`src/rtl/spi_tx_engine.sv`:
```
// spi_tx_engine: SPI master transmit path, made of an sclk/baud generator and a byte shift transmitter.
// Build option: define SPI_TX_LSBF_EN to honour the lsbf port. Otherwise every frame goes out MSB first.
//
// state | meaning
// IDLE  | no frame in flight; ready_o follows en
// SHIFT | frame in flight; bits advance on sample/shift strobes
module spi_tx_engine #(
  parameter int DATA_W = 8
) (
  input  logic              clk_i,
  input  logic              rst_n,
  input  logic              sclk_en,
  input  logic              cpol,
  input  logic              cpha,
  input  logic [2:0]        spr,
  input  logic [2:0]        sppr,
  input  logic              en,
  input  logic              lsbf,
  input  logic [DATA_W-1:0] data_i,
  input  logic              valid_i,
  output logic              ready_o,
  output logic              sclk,
  output logic              sample,
  output logic              sdo
);

  localparam int IDX_W = $clog2(DATA_W);

  typedef enum logic {
    IDLE  = 1'b0,
    SHIFT = 1'b1
  } state_t;

  state_t             state;
  logic [9:0]         cnt;
  logic               phase;
  logic               shift;
  logic [10:0]        half;
  logic [9:0]         half_m1;
  logic               wrap;
  logic               lsbf_in;
  logic               lsbf_q;
  logic [DATA_W-1:0]  data_q;
  logic [IDX_W-1:0]   bit_cnt;

`ifdef SPI_TX_LSBF_EN
  assign lsbf_in = lsbf;
`else
  logic unused_lsbf;
  assign unused_lsbf = lsbf;
  assign lsbf_in     = 1'b0;
`endif

  // Half period spans 1..1024 clocks, so it needs 11 bits; its terminal count fits in 10.
  assign half    = {7'd0, ({1'b0, sppr} + 4'd1)} << spr;
  assign half_m1 = 10'(half - 11'd1);
  assign wrap    = (cnt == half_m1);
  assign sclk    = phase ^ cpol;

  function automatic logic bit_at(input logic [DATA_W-1:0] d,
                                  input logic              lsb,
                                  input logic [IDX_W-1:0]  idx);
    logic [IDX_W-1:0] ridx;
    ridx = IDX_W'(DATA_W - 1) - idx;
    return lsb ? d[idx] : d[ridx];
  endfunction

  // A leading edge is phase 0->1. cpha decides whether that edge samples or shifts.
  always_ff @(posedge clk_i) begin
    if (!rst_n || !sclk_en) begin
      cnt    <= '0;
      phase  <= 1'b0;
      sample <= 1'b0;
      shift  <= 1'b0;
    end else begin
      sample <= 1'b0;
      shift  <= 1'b0;
      if (wrap) begin
        cnt   <= '0;
        phase <= ~phase;
        if (phase ^ cpha) shift  <= 1'b1;
        else              sample <= 1'b1;
      end else begin
        cnt <= cnt + 10'd1;
      end
    end
  end

  always_ff @(posedge clk_i) begin
    if (!rst_n) begin
      state   <= IDLE;
      ready_o <= 1'b0;
      sdo     <= 1'b0;
      bit_cnt <= '0;
      data_q  <= '0;
      lsbf_q  <= 1'b0;
    end else if (!en) begin
      state   <= IDLE;
      ready_o <= 1'b0;
    end else begin
      case (state)
        IDLE: begin
          if (valid_i && ready_o) begin
            data_q  <= data_i;
            lsbf_q  <= lsbf_in;
            bit_cnt <= '0;
            sdo     <= bit_at(data_i, lsbf_in, IDX_W'(0));
            state   <= SHIFT;
            ready_o <= 1'b0;
          end else begin
            ready_o <= 1'b1;
          end
        end
        SHIFT: begin
          ready_o <= 1'b0;
          if (sample) begin
            // ready_o stays low for the first IDLE cycle, which enforces the inter-byte gap.
            if (bit_cnt == IDX_W'(DATA_W - 1)) begin
              bit_cnt <= '0;
              state   <= IDLE;
            end else begin
              bit_cnt <= bit_cnt + 1'b1;
            end
          end else if (shift && bit_cnt != '0) begin
            sdo <= bit_at(data_q, lsbf_q, bit_cnt);
          end
        end
        default: begin
          state   <= IDLE;
          ready_o <= 1'b0;
        end
      endcase
    end
  end

endmodule

```
`config.mk`:
```
export PLATFORM = asap7
export DESIGN_NAME = spi_tx_engine
export DESIGN_NICKNAME = d
export VERILOG_FILES = /design/src/rtl/spi_tx_engine.sv
export SDC_FILE = /design/constraint.sdc
export NUM_CORES = 1
export LEC_CHECK = 0
export BUFFER_PORTS_ARGS = -buffer_cell BUFx2_ASAP7_75t_R
export CAP_MARGIN = 15
export CORE_MARGIN = 1.5
export CORE_UTILIZATION = 55
export CORNER = BC
export CTS_CLUSTER_SIZE = 14
export DETAILED_ROUTE_END_ITERATION = 12
export PLACE_DENSITY = 0.74
export RECOVER_POWER = 25
export SKIP_CTS_REPAIR_TIMING = 1
export SYNTH_ARGS = -nofsm -noshare
export SYNTH_HDL_FRONTEND = slang
export SYNTH_SLANG_ARGS = --single-unit
```
`constraint.sdc`:
```
# times in ps, capacitances in fF
create_clock -name clk_i -period 610 [get_ports clk_i]
set_input_delay 122 -clock clk_i [delete_from_list [all_inputs] [get_ports clk_i]]
set_output_delay 122 -clock clk_i [all_outputs]
set_load 0.5 [all_outputs]
```
Word level (Yosys, flattened, before mapping)
Cells that the tools add are included.
Widths: inputs -> output; s select.

operators by class
  muxes and demuxes = 18
  reductions and logical operators = 12
  eq/ne operators = 6
  bitwise gates (word level) = 5
  shift operators = 1
  magnitude comparators = 1
  add/sub/neg operators = 5

operators by type and width
  operator               number
  $add 10x1->10 const B  1
  $eq 10x10->1           1
  $mux 1                 10
  $shl 4x3->10           1
  $sub 10x1->10 const B  1
  $mux 3                 3
  $ne 2x2->1 const B     3
  $pmux 1 s2             3
  $pmux 3 s2             1
  $reduce_and 3->1       2
  $add 3x1->4 const B    1
  $lt 3x4->1 const B     1
  $reduce_and 4->1       1
  $reduce_or 2->1        2
  $add 3x1->3 const B    1
  $bmux 1 s3             1
  $eq 3x3->1 const B     1
  $not 1->1              3
  $reduce_bool 3->1      1
  $sub 3x3->3 const A    1
  $logic_and 1x1->1      2
  $logic_not 1->1        2
  $ne 2x1->1 const B     1
  $reduce_and 2->1       1
  other kinds (2)        3

word-level totals
  input port bits = 22
  output and inout port bits = 4
  bits in registers = 27

Depth between registers and ports, before layout
Gate-level depths: netlist of the first run.

  word-level depth = 6
  mapped depth = 11
  mapped depth without buffers = 9

Worst setup path after synthesis of the first run
OpenSTA, ideal clock, no wires.

  path type = input port to flip-flop
  start = input port sppr[1]
  end = register cnt[2]
  path buffers = 1
  arrival = 337.2 ps
  path slack = 257.6 ps
  data required time = 594.8 ps
  stages on the path = 10
  cell sequence = BUFx6f NAND2x2 OR4x1 OA211x2 OA21x2 OR3x1 AND4x1 OA211x2 NOR2x2 AND3x2

on the way
  word-level cells in the longest chain between the ends = 5

RTL lines
  what                       line  source
  start, declared            16    input logic [2:0] sppr,
  $add 3x1->4                55    assign half = {7'd0, ({1'b0, sppr} + 4'd1)} << spr;
  $shl 4x3->10               55
  $sub 10x1->10              56    assign half_m1 = 10'(half - 11'd1);
  $eq 10x10->1               57    assign wrap = (cnt == half_m1);
  $reduce_or 2->1 (no line)  -
  end signal, assigned       84    cnt <= cnt + 10'd1;
  end, declared              35    logic [9:0] cnt;

Every way passes these cells.
A chain may end at the register's enable or synchronous reset.

Worst setup path after layout of the first run
  start = input port spr[0]
  end = register cnt[4]

on the way
  word-level cells in the longest chain between the ends = 4

RTL lines
  what                       line  source
  start, declared            15    input logic [2:0] spr,
  $shl 4x3->10               55
  $sub 10x1->10              56
  $eq 10x10->1               57
  $reduce_or 2->1 (no line)  -

Every way passes these cells.

==> results of run 1 <==
[area by class of cell]
cell class | count | share of cell area [%]
Inverter | 20 | 2.832
Clock buffer | 4 | 0.9285
Multi-Input combinational cell | 180 | 60.77
Tap cell | 52 | 4.828
Sequential cell | 27 | 25.07
Timing Repair Buffer | 24 | 5.571
[cell families (layout without fill, tap and decap cells)]
family | after synthesis | in the layout | share of synthesized area (%)
AND/OR/NAND/NOR | 102 | 102 | 33.12
flip-flops | 27 | 27 | 26.89
buffers and inverters | 35 | 48 | 7.918
AO/OA/AOI/OAI | 64 | 64 | 24.35
XOR/XNOR | 14 | 14 | 7.719
[where the power goes]
group | switching [mW] | internal, mW | leakage, nW
registers | 0.00112 | 0.0679 | 4.44
logic | 0.0157 | 0.0154 | 15.5
clock network | 0.0191 | 0.00884 | 0.174
[cell usage in the layout (no fill, tap or decap), types with 3 or more instances in the layout]
cell type  count
BUFx2         28
DFFHQNx1      27
NAND2x1       21
AO21x1        20
INVx1         19
OA211x2       19
OR3x1         13
AND3x1        12
AND2x2        10
XNOR2x2        9
OR2x2          8
AND4x1         8
NOR2x1         8
OR4x1          7
OA21x2         7
OAI21x1        7
AND3x2         6
XOR2x2         4
OAI22x1        3
[routing by layer]
metal | share of wire, % | track usage [%] | wire (µm) | vias up
M1 | - | - | - | 881
M2 | 46 | 13.71 | 218 | 1142
M3 | 43 | 9.254 | 201 | 97
M4 | 7.0 | 1.265 | 33 | 15
M5 | 3.4 | 1.615 | 16 | 0
M6 | 0 | 0 | 0 | 0
M7 | 0 | 0 | 0 | -
[through the flow]
stage	setup WS, ps	hold WS (ps)	cells	util, %	cell area [µm²]
6_report	257.0	47.72	307	61.83	31.41
5_1_grt	251.1	49.80	307	61.83	31.41
3_3_place_gp	216.9	46.13	303	61.25	31.11
3_5_place_dp	216.0	46.49	303	61.25	31.11
2_1_floorplan	257.6	44.78	242	-	29.28
4_1_cts	259.8	47.83	307	61.83	31.41
[flip-flops by register name, summed over array words and instances, names as in the netlist]
signal	count
bit_cnt	3
cnt	10
data_q	8
phase	1
ready_o	1
sample	1
sdo	1
shift	1
state	1
[worst register-to-register path: cells and delay by family, from the launching register on]
| kind | cells | stage delay (ps) |
|---|---|---|
| and+or+nand+nor | 4 | 96 |
| AOI/OAI and AO/OA | 4 | 95 |
| DFF | 1 | 57 |
| xor gates and xnor gates | 1 | 18 |
[how the worst max path moves through the flow]
stage | startpoint | endpoint | slack [ps]
final | spr[0] | cnt[4]$_SDFF_PP0_ | 257
after global routing | spr[0] | cnt[4]$_SDFF_PP0_ | 251
after CTS | spr[0] | cnt[3]$_SDFF_PP0_ | 260
after detailed placement | spr[0] | cnt[2]$_SDFF_PP0_ | 216
after global placement | spr[0] | cnt[3]$_SDFF_PP0_ | 217
after floorplan | sppr[1] | cnt[2]$_SDFF_PP0_ | 258
==> flow_metrics.tcl, run 1 <==
set metrics [dict create \
    status "complete, no violations" \
    hp-start "cnt[7]$_SDFF_PP0_" \
    synth_area_per_cell_um2 0.1210 \
    regArea_um2 7.873 \
    drive_gt1_share_pct 38.04 \
    io_buffers 24 \
    fmax_mhz 2833 \
    cp_slowest_cell "OA211x2" \
    yosys.cell_count.top_type "DFFHQNx1" \
    htreeDepth 1 \
    ys_warn_count 1 \
    grt_use_total_pct 5.312 \
    p_leak_nw 20.10 \
    r2r_slack_ps 337 \
    ioPinCount 26 \
    worstReg2RegStart "cnt[1]$_SDFF_PP0_" \
    setup_viol 0 \
    fp-row-count 26 \
    initial_core_util_pct 57.64 \
    crit_path_max_fanout 14 \
    syn_to_final_growth_pct 7.270 \
    min_period_over_period_pct 57.88 \
    grt-ovfl-total 0 \
    drt-total-wl_um 470 \
    cts_buffers 3 \
    dr_total_vias 2135 \
    synth_cell_types 34 \
    critPathKind "in2reg" \
    slew_headroom_pct 64.14 \
    drc_errors 0 \
    worstPathCellList "BUFx2 -> INVx2 -> OR4x1 -> OA211x2 -> OA221x2 -> OR3x1 -> AND4x1 -> OA211x2 -> NOR2x2 -> AND3x2" \
    finalSetupTns_ps 0 \
    ys_seq_elements 27 \
    clockBufferDepth 2 \
    synth_area_leader_cell "DFFHQNx1" \
    die_height_um 10.30 \
    dp.final_hpwl_um 361.2 \
    vdd_drop_max_mv 1.414 \
    multi_input_area_um2 19.09 \
    r2r_end "phase$_SDFFE_PP0P_" \
    yosysTopAreaCellShare_pct 26.89 \
    worst_pin_slew_ps 114.8 \
    firstDrtPassIters 4 \
    ctsRootBufferMaster "BUFx2" \
    hold_viol 0 \
    grt_pass1_vias 1869 \
    hold_end "cnt[7]$_SDFF_PP0_" \
    finClkSkew_ps 3.220 \
    crit_path_frequent_cell "OA211x2" \
    grt_max_degree 20 \
    drtAntennaViolNets 0 \
    synthTopCellsByArea "DFFHQNx1 27%, OA211x2 7.6%, NAND2x1 6.3%" \
    place.gp.congestion 0.5204 \
    path_depth 10 \
    detail_route.wl_per_cell_um 1.531 \
    slowest_delay_ps 36 \
    min_period_ps 353.0 \
    ys_seq_area_share_pct 26.89 \
    worstSkewPairLatency_ps 37 \
    syn_area_um2 29.28 \
    fillers 314 \
    required_ps 638 \
    clk_pin_slew_ps 31 \
    core-area_um2 50.80 \
    synthCells 242 \
    cap_violations 0 \
    cts_tree "done" \
    synthArstFlopShare_pct 0 \
    critPathBufInv 2 \
    syn_nets 264 \
    rsz0062_at_grt "false" \
    crit_family "simple AND/OR/NAND/NOR gates" \
    cp-end-kind "flip-flop" \
    grt_pass1_wl_um 791 \
    synthFlopType "DFFHQNx1" \
    die-area_um2 106.0 \
    hold_path.class "reg2reg" \
    cts.sink_count 27 \
    rr_worst_depth 9 \
    hold_depth 2 \
    first_iter_violations 84 \
    total_power_uw 128.1 \
    arrival_ps 381 \
    startpoint_type "primary input" \
    maxSlewViolCount 0 \
    n_antenna_cell 0 \
    vias_per_cell 6.954 \
    powerDensity_nw_per_um2 4080 \
    synthTopCellsByCount "27 x DFFHQNx1, 21 x NAND2x1, 20 x AO21x1" \
    die_x_um 10.30 \
    layout.nets 278 \
]
Power figures use the tool's default switching activity.
==> run 2, diff against run 1 <==
--- a/config.mk
+++ b/config.mk
@@ -8,11 +8,11 @@
 export BUFFER_PORTS_ARGS = -buffer_cell BUFx2_ASAP7_75t_R
 export CAP_MARGIN = 15
 export CORE_MARGIN = 1.5
-export CORE_UTILIZATION = 55
+export CORE_UTILIZATION = 53
 export CORNER = BC
 export CTS_CLUSTER_SIZE = 14
 export DETAILED_ROUTE_END_ITERATION = 12
-export PLACE_DENSITY = 0.74
+export PLACE_DENSITY = 0.75
 export RECOVER_POWER = 25
 export SKIP_CTS_REPAIR_TIMING = 1
 export SYNTH_ARGS = -nofsm -noshare
==> constraint.sdc (replaced) <==
# times in ps, capacitances in fF
create_clock -name clk_i -period 290 [get_ports clk_i]
set_input_delay 58 -clock clk_i [delete_from_list [all_inputs] [get_ports clk_i]]
set_output_delay 58 -clock clk_i [all_outputs]
set_load 0.5 [all_outputs]
==> run 2 against run 1 <==
Effect of this change: sequential share of layout area decreased by 2.2 points; critical path depth unchanged; flip-flop and latch count unchanged; global-route usage increased by 0.34 points.
==> flow_metrics.tcl, run 2 (same netlist as run 1, synthesis figures left out) <==
set metrics [dict create \
    firstDrtPassIters 2 \
    grt_pass1_vias 2083 \
    placed_area_um2 34.12 \
    combPwrFrac_pct 27.4 \
    grt_max_degree 19 \
    layout.nets 309 \
    die_x_um 10.43 \
    wl_m4_um 26 \
    final_cells 340 \
    htreeDepth 1 \
    cp-end-kind "flip-flop" \
    cts_tree "done" \
    drt-total-wl_um 488 \
    grt-ovfl-total 0 \
    intPower_uw 203.8 \
    hold_viol 0 \
    dr_total_vias 2168 \
    power_frac_seq_pct 51.4 \
    hold_depth 2 \
    fillers 338 \
    startpoint_type "primary input" \
    wl_m3_um 225 \
    vias_per_cell 6.376 \
    setup_viol 0 \
    maxSlewViolCount 0 \
    grt_pass1_wl_um 858 \
    required_ps 319 \
    final_cell_mix "29 x BUFx2, 27 x DFFHQNx1, 26 x BUFx3" \
    drtAntennaViolNets 0 \
    fmax_mhz 3721 \
    first_iter_violations 64 \
    status "complete, no violations" \
    fp-row-count 27 \
    ctsRootBufferMaster "BUFx2" \
    min_period_ps 268.8 \
    rsz0062_at_grt "false" \
    hold_end "state$_SDFF_PN0_" \
    place.gp.congestion 0.5118 \
    core-area_um2 53.93 \
    worst_slack_ps 21.24 \
    rr_worst_depth 10 \
    hold_path.class "in2reg" \
    detail_route.wl_per_cell_um 1.435 \
    switchingPower_uw 78.79 \
    vdd_drop_max_mv 2.375 \
    die_height_um 10.43 \
    largest_register_ffs 10 \
    hp-start "en" \
    syn_to_final_growth_pct 17.48 \
    dp.final_hpwl_um 395.6 \
    r2r_end "phase$_SDFFE_PP0P_" \
    clockPowerShare_pct 21.2 \
    crit_start "sppr[1]" \
    crit_path_max_fanout 16 \
    final_common_cell "BUFx2" \
    initial_core_util_pct 54.29 \
    clk_pin_slew_ps 32 \
    worstReg2RegStart "cnt[1]$_SDFF_PP0_" \
    highest_layer "M5" \
    finClkSkew_ps 3.154 \
    drive_gt1_share_pct 44.76 \
    worstSkewPairLatency_ps 37 \
    place_ws_ps -21.57 \
    cap_violations 0 \
    ioPinCount 26 \
    grt_use_total_pct 5.652 \
    clockBufferDepth 2 \
    r2r_slack_ps 22 \
    cts.sink_count 27 \
    top_regs "cnt: 10 flops, data_q: 8 flops, bit_cnt: 3 flops" \
    regMostFlops "cnt" \
    slew_headroom_pct 82.78 \
    min_period_over_period_pct 92.68 \
    total_power_uw 282.6 \
    cts_buffers 3 \
    power.share.switching_pct 27.88 \
    die-area_um2 108.8 \
    place_inst 336 \
    powerDensity_nw_per_um2 8216 \
    n_antenna_cell 0 \
    arrival_ps 298 \
    worst_pin_slew_ps 55.10 \
    drc_errors 0 \
    critPathKind "in2reg" \
    postLayoutCellArea_um2 34.39 \
    p_leak_nw 23.04 \
    m2_length_um 225 \
    io_buffers 24 \
]
==> run 2: cell count changes in the layout (fill, tap and decap cells not counted) <==
cell	previous run	this run
BUFx3	0	26
BUFx2	28	29
BUFx6f	0	4
==> run 2: critical path: stages <==
cell	delay, ps
BUFx2	28
AOI211x1	22
OR3x1	26
OA211x2	26
OA21x2	20
OR3x1	20
AND4x1	15
OA211x2	33
NOR2x2	18
AND3x2	25
==> run 2: metal layers <==
metal	vias to the layer above	track usage (%)
M7	-	0
M5	0	1.102
M3	69	10.90
M4	16	1.580
M2	1141	13.69
M1	942	-
M6	0	0
==> run 2: area by class of cell <==
type                    instances  area [µm²]  area share [%]
multi-input cells             180       19.09           55.49
clock buffers                   4      0.2916          0.8478
inverters                      20      0.8894           2.586
repair buffers                 55       4.680           13.61
flip-flops and latches         27       7.873           22.89
well taps                      54       1.575           4.578
==> run 2: worst max-delay path by stage <==
stage	to	slack (ps)
after floorplan	cnt[2]$_SDFF_PP0_	2
after global placement	phase$_SDFFE_PP0P_	-20
after detailed placement	phase$_SDFFE_PP0P_	-22
after CTS	phase$_SDFFE_PP0P_	22
after global routing	phase$_SDFFE_PP0P_	14
final	cnt[2]$_SDFF_PP0_	21
==> run 2: metrics by stage <==
stage	setup TNS [ps]	hold WS, ps	utilization [%]
final	0	35.35	63.77
after CTS	0	34.66	63.80
after global placement	-191.9	45.81	63.26
after global routing	0	35.11	63.77
after floorplan	0	44.78	-
after detailed placement	-206.4	46.06	63.26
==> run 2: power groups by stage <==
stage	combinational (mW)	clock [mW]	sequential, mW
floorplan	0.0579	0	0.150
global placement	0.0770	0	0.151
detailed placement	0.0777	0	0.151
CTS	0.0778	0.0612	0.145
global route	0.0811	0.0641	0.145
finish	0.0776	0.0598	0.145
==> run 3, diff against run 2 <==
--- a/config.mk
+++ b/config.mk
@@ -7,12 +7,14 @@
 export LEC_CHECK = 0
 export BUFFER_PORTS_ARGS = -buffer_cell BUFx2_ASAP7_75t_R
 export CAP_MARGIN = 15
+export CELL_PAD_IN_SITES_DETAIL_PLACEMENT = 1
+export CELL_PAD_IN_SITES_GLOBAL_PLACEMENT = 2
 export CORE_MARGIN = 1.5
-export CORE_UTILIZATION = 53
+export CORE_UTILIZATION = 41
 export CORNER = BC
 export CTS_CLUSTER_SIZE = 14
 export DETAILED_ROUTE_END_ITERATION = 12
-export PLACE_DENSITY = 0.75
+export PLACE_DENSITY = 0.84
 export RECOVER_POWER = 25
 export SKIP_CTS_REPAIR_TIMING = 1
 export SYNTH_ARGS = -nofsm -noshare
==> constraint.sdc (replaced) <==
# times in ps, capacitances in fF
create_clock -name clk_i -period 340 [get_ports clk_i]
set_input_delay 68 -clock clk_i [delete_from_list [all_inputs] [get_ports clk_i]]
set_output_delay 68 -clock clk_i [all_outputs]
set_load 0.5 [all_outputs]
==> run 3 against run 2 <==
Effect of this change: sequential power shrank 14%; die area rose by 20%; clock power rose by 51%; global-route usage shrank 0.75 points; sequential share of layout area is 1.2 points higher; critical path depth unchanged; cell count down 5.6%; wire length grew 8.0%; hold slack improved by 7.6 ps.
==> flow_metrics.tcl, run 3 (same netlist as run 1, synthesis figures left out) <==
set metrics [dict create \
    cts_tree "done" \
    min_period_over_period_pct 83.60 \
    n_antenna_cell 0 \
    required_ps 369 \
    first_iter_violations 46 \
    drc_errors 0 \
    htreeDepth 1 \
    place.gp.congestion 0.5155 \
    min_period_ps 284.3 \
    dr_total_vias 2132 \
    regArea_um2 7.873 \
    cp-end-kind "flip-flop" \
    power.share.switching_pct 25.56 \
    final_cell_mix "28 x BUFx2, 27 x DFFHQNx1, 21 x NAND2x1" \
    syn_to_final_growth_pct 11.45 \
    die_x_um 11.45 \
    clk_pin_slew_ps 37 \
    p_leak_nw 21.15 \
    placed_area_um2 31.99 \
    status "complete, no violations" \
    switchingPower_uw 69.63 \
    drtAntennaViolNets 0 \
    grt_max_degree 20 \
    ioPinCount 26 \
    detail_route.wl_per_cell_um 1.642 \
    cap_violations 0 \
    combPwrFrac_pct 21.3 \
    maxSlewViolCount 0 \
    vias_per_cell 6.642 \
    ctsRootBufferMaster "BUFx2" \
    dp.final_hpwl_um 419.1 \
    setup_viol 0 \
    postLayoutCellArea_um2 32.63 \
    fillers 483 \
    clockBufferDepth 2 \
    powerDensity_nw_per_um2 8350 \
    core-area_um2 68.23 \
    hold_viol 0 \
    grt_use_total_pct 4.900 \
    arrival_ps 313 \
    total_power_uw 272.4 \
    critPathKind "in2reg" \
    place_ws_ps 12.87 \
    fmax_mhz 3518 \
    final_common_cell "BUFx2" \
    vdd_drop_max_mv 3.428 \
    intPower_uw 202.8 \
    grt_pass1_vias 2102 \
    io_buffers 24 \
    crit_path_max_fanout 13 \
    slew_headroom_pct 80.97 \
    layout.nets 284 \
    r2r_slack_ps 66 \
    cts_buffers 3 \
    rsz0062_at_grt "false" \
    die-area_um2 131.1 \
    top_regs "cnt: 10 flops, data_q: 8 flops, bit_cnt: 3 flops" \
    initial_core_util_pct 42.91 \
    finalSetupTns_ps 0 \
    firstDrtPassIters 3 \
    regMostFlops "cnt" \
    fp-row-count 30 \
    power_frac_seq_pct 45.5 \
    worstSkewPairLatency_ps 39 \
    finClkSkew_ps 4.997 \
    drt-total-wl_um 527 \
    worst_slack_ps 55.75 \
    clockPowerShare_pct 33.1 \
    grt_pass1_wl_um 902 \
    multi_input_area_um2 19.09 \
    cts.sink_count 27 \
    hold_path.class "in2reg" \
    largest_register_ffs 10 \
    die_height_um 11.45 \
    drive_gt1_share_pct 39.46 \
    startpoint_type "primary input" \
    worst_pin_slew_ps 60.90 \
    grt-ovfl-total 0 \
]
## run 3: cell count changes in the layout (fill, tap and decap cells not counted), sizes merged
| cell | previous run | this run |
|---|---|---|
| BUF | 59 | 34 |
## run 3: final cells by class
| class | instances | area share, % |
|---|---|---|
| Clock buffer | 4 | 2.011 |
| Inverter | 20 | 2.726 |
| Timing Repair Buffer | 30 | 7.283 |
| Multi-Input combinational cell | 180 | 58.49 |
| Sequential cell | 27 | 24.13 |
| Tap cell | 60 | 5.362 |
## run 3: path summary, 6_finish.rpt
kind | start | to | depth (start not counted)
setup / recovery | sppr[1] | cnt[3]$_SDFF_PP0_ | 10
hold / removal | en | state$_SDFF_PN0_ | 2
hold reg to reg | cnt[7]$_SDFF_PP0_ | cnt[7]$_SDFF_PP0_ | 2
setup reg to reg | cnt[1]$_SDFF_PP0_ | phase$_SDFFE_PP0P_ | 9
## run 3: power groups by stage
stage	Sequential [mW]	Combinational (mW)	Clock (mW)
3_3_place_gp	0.129	0.0578	0
3_5_place_dp	0.129	0.0583	0
5_1_grt	0.124	0.0608	0.0945
6_report	0.124	0.0581	0.0903
4_1_cts	0.124	0.0584	0.0917
2_1_floorplan	0.128	0.0494	0
## run 3: per-layer routing
| layer | part of all wire (%) | wire length, µm | global-route usage [%] |
|---|---|---|---|
| M3 | 46 | 243 | 9.507 |
| M6 | 0 | 0 | 0 |
| M4 | 4.6 | 24 | 1.584 |
| M2 | 46 | 241 | 11.36 |
| M5 | 3.4 | 18 | 1.326 |
| M7 | 0 | 0 | 0 |
## run 3: critical path, stage by stage
cell and delay [ps]:
BUFx2 26, AOI211x1 21, OR3x1 29, OA211x2 28, OA21x2 20, OR3x1 20, AND4x1 15, OA211x2 36
NOR2x2 20, AND3x2 25
## run 3: stage by stage
step | utilization [%] | hold slack [ps] | instances
2_1_floorplan | - | 44.78 | 242
3_3_place_gp | 46.88 | 46.57 | 317
3_5_place_dp | 46.88 | 47.23 | 317
4_1_cts | 47.84 | 41.45 | 321
5_1_grt | 47.82 | 40.70 | 321
6_report | 47.82 | 42.98 | 321
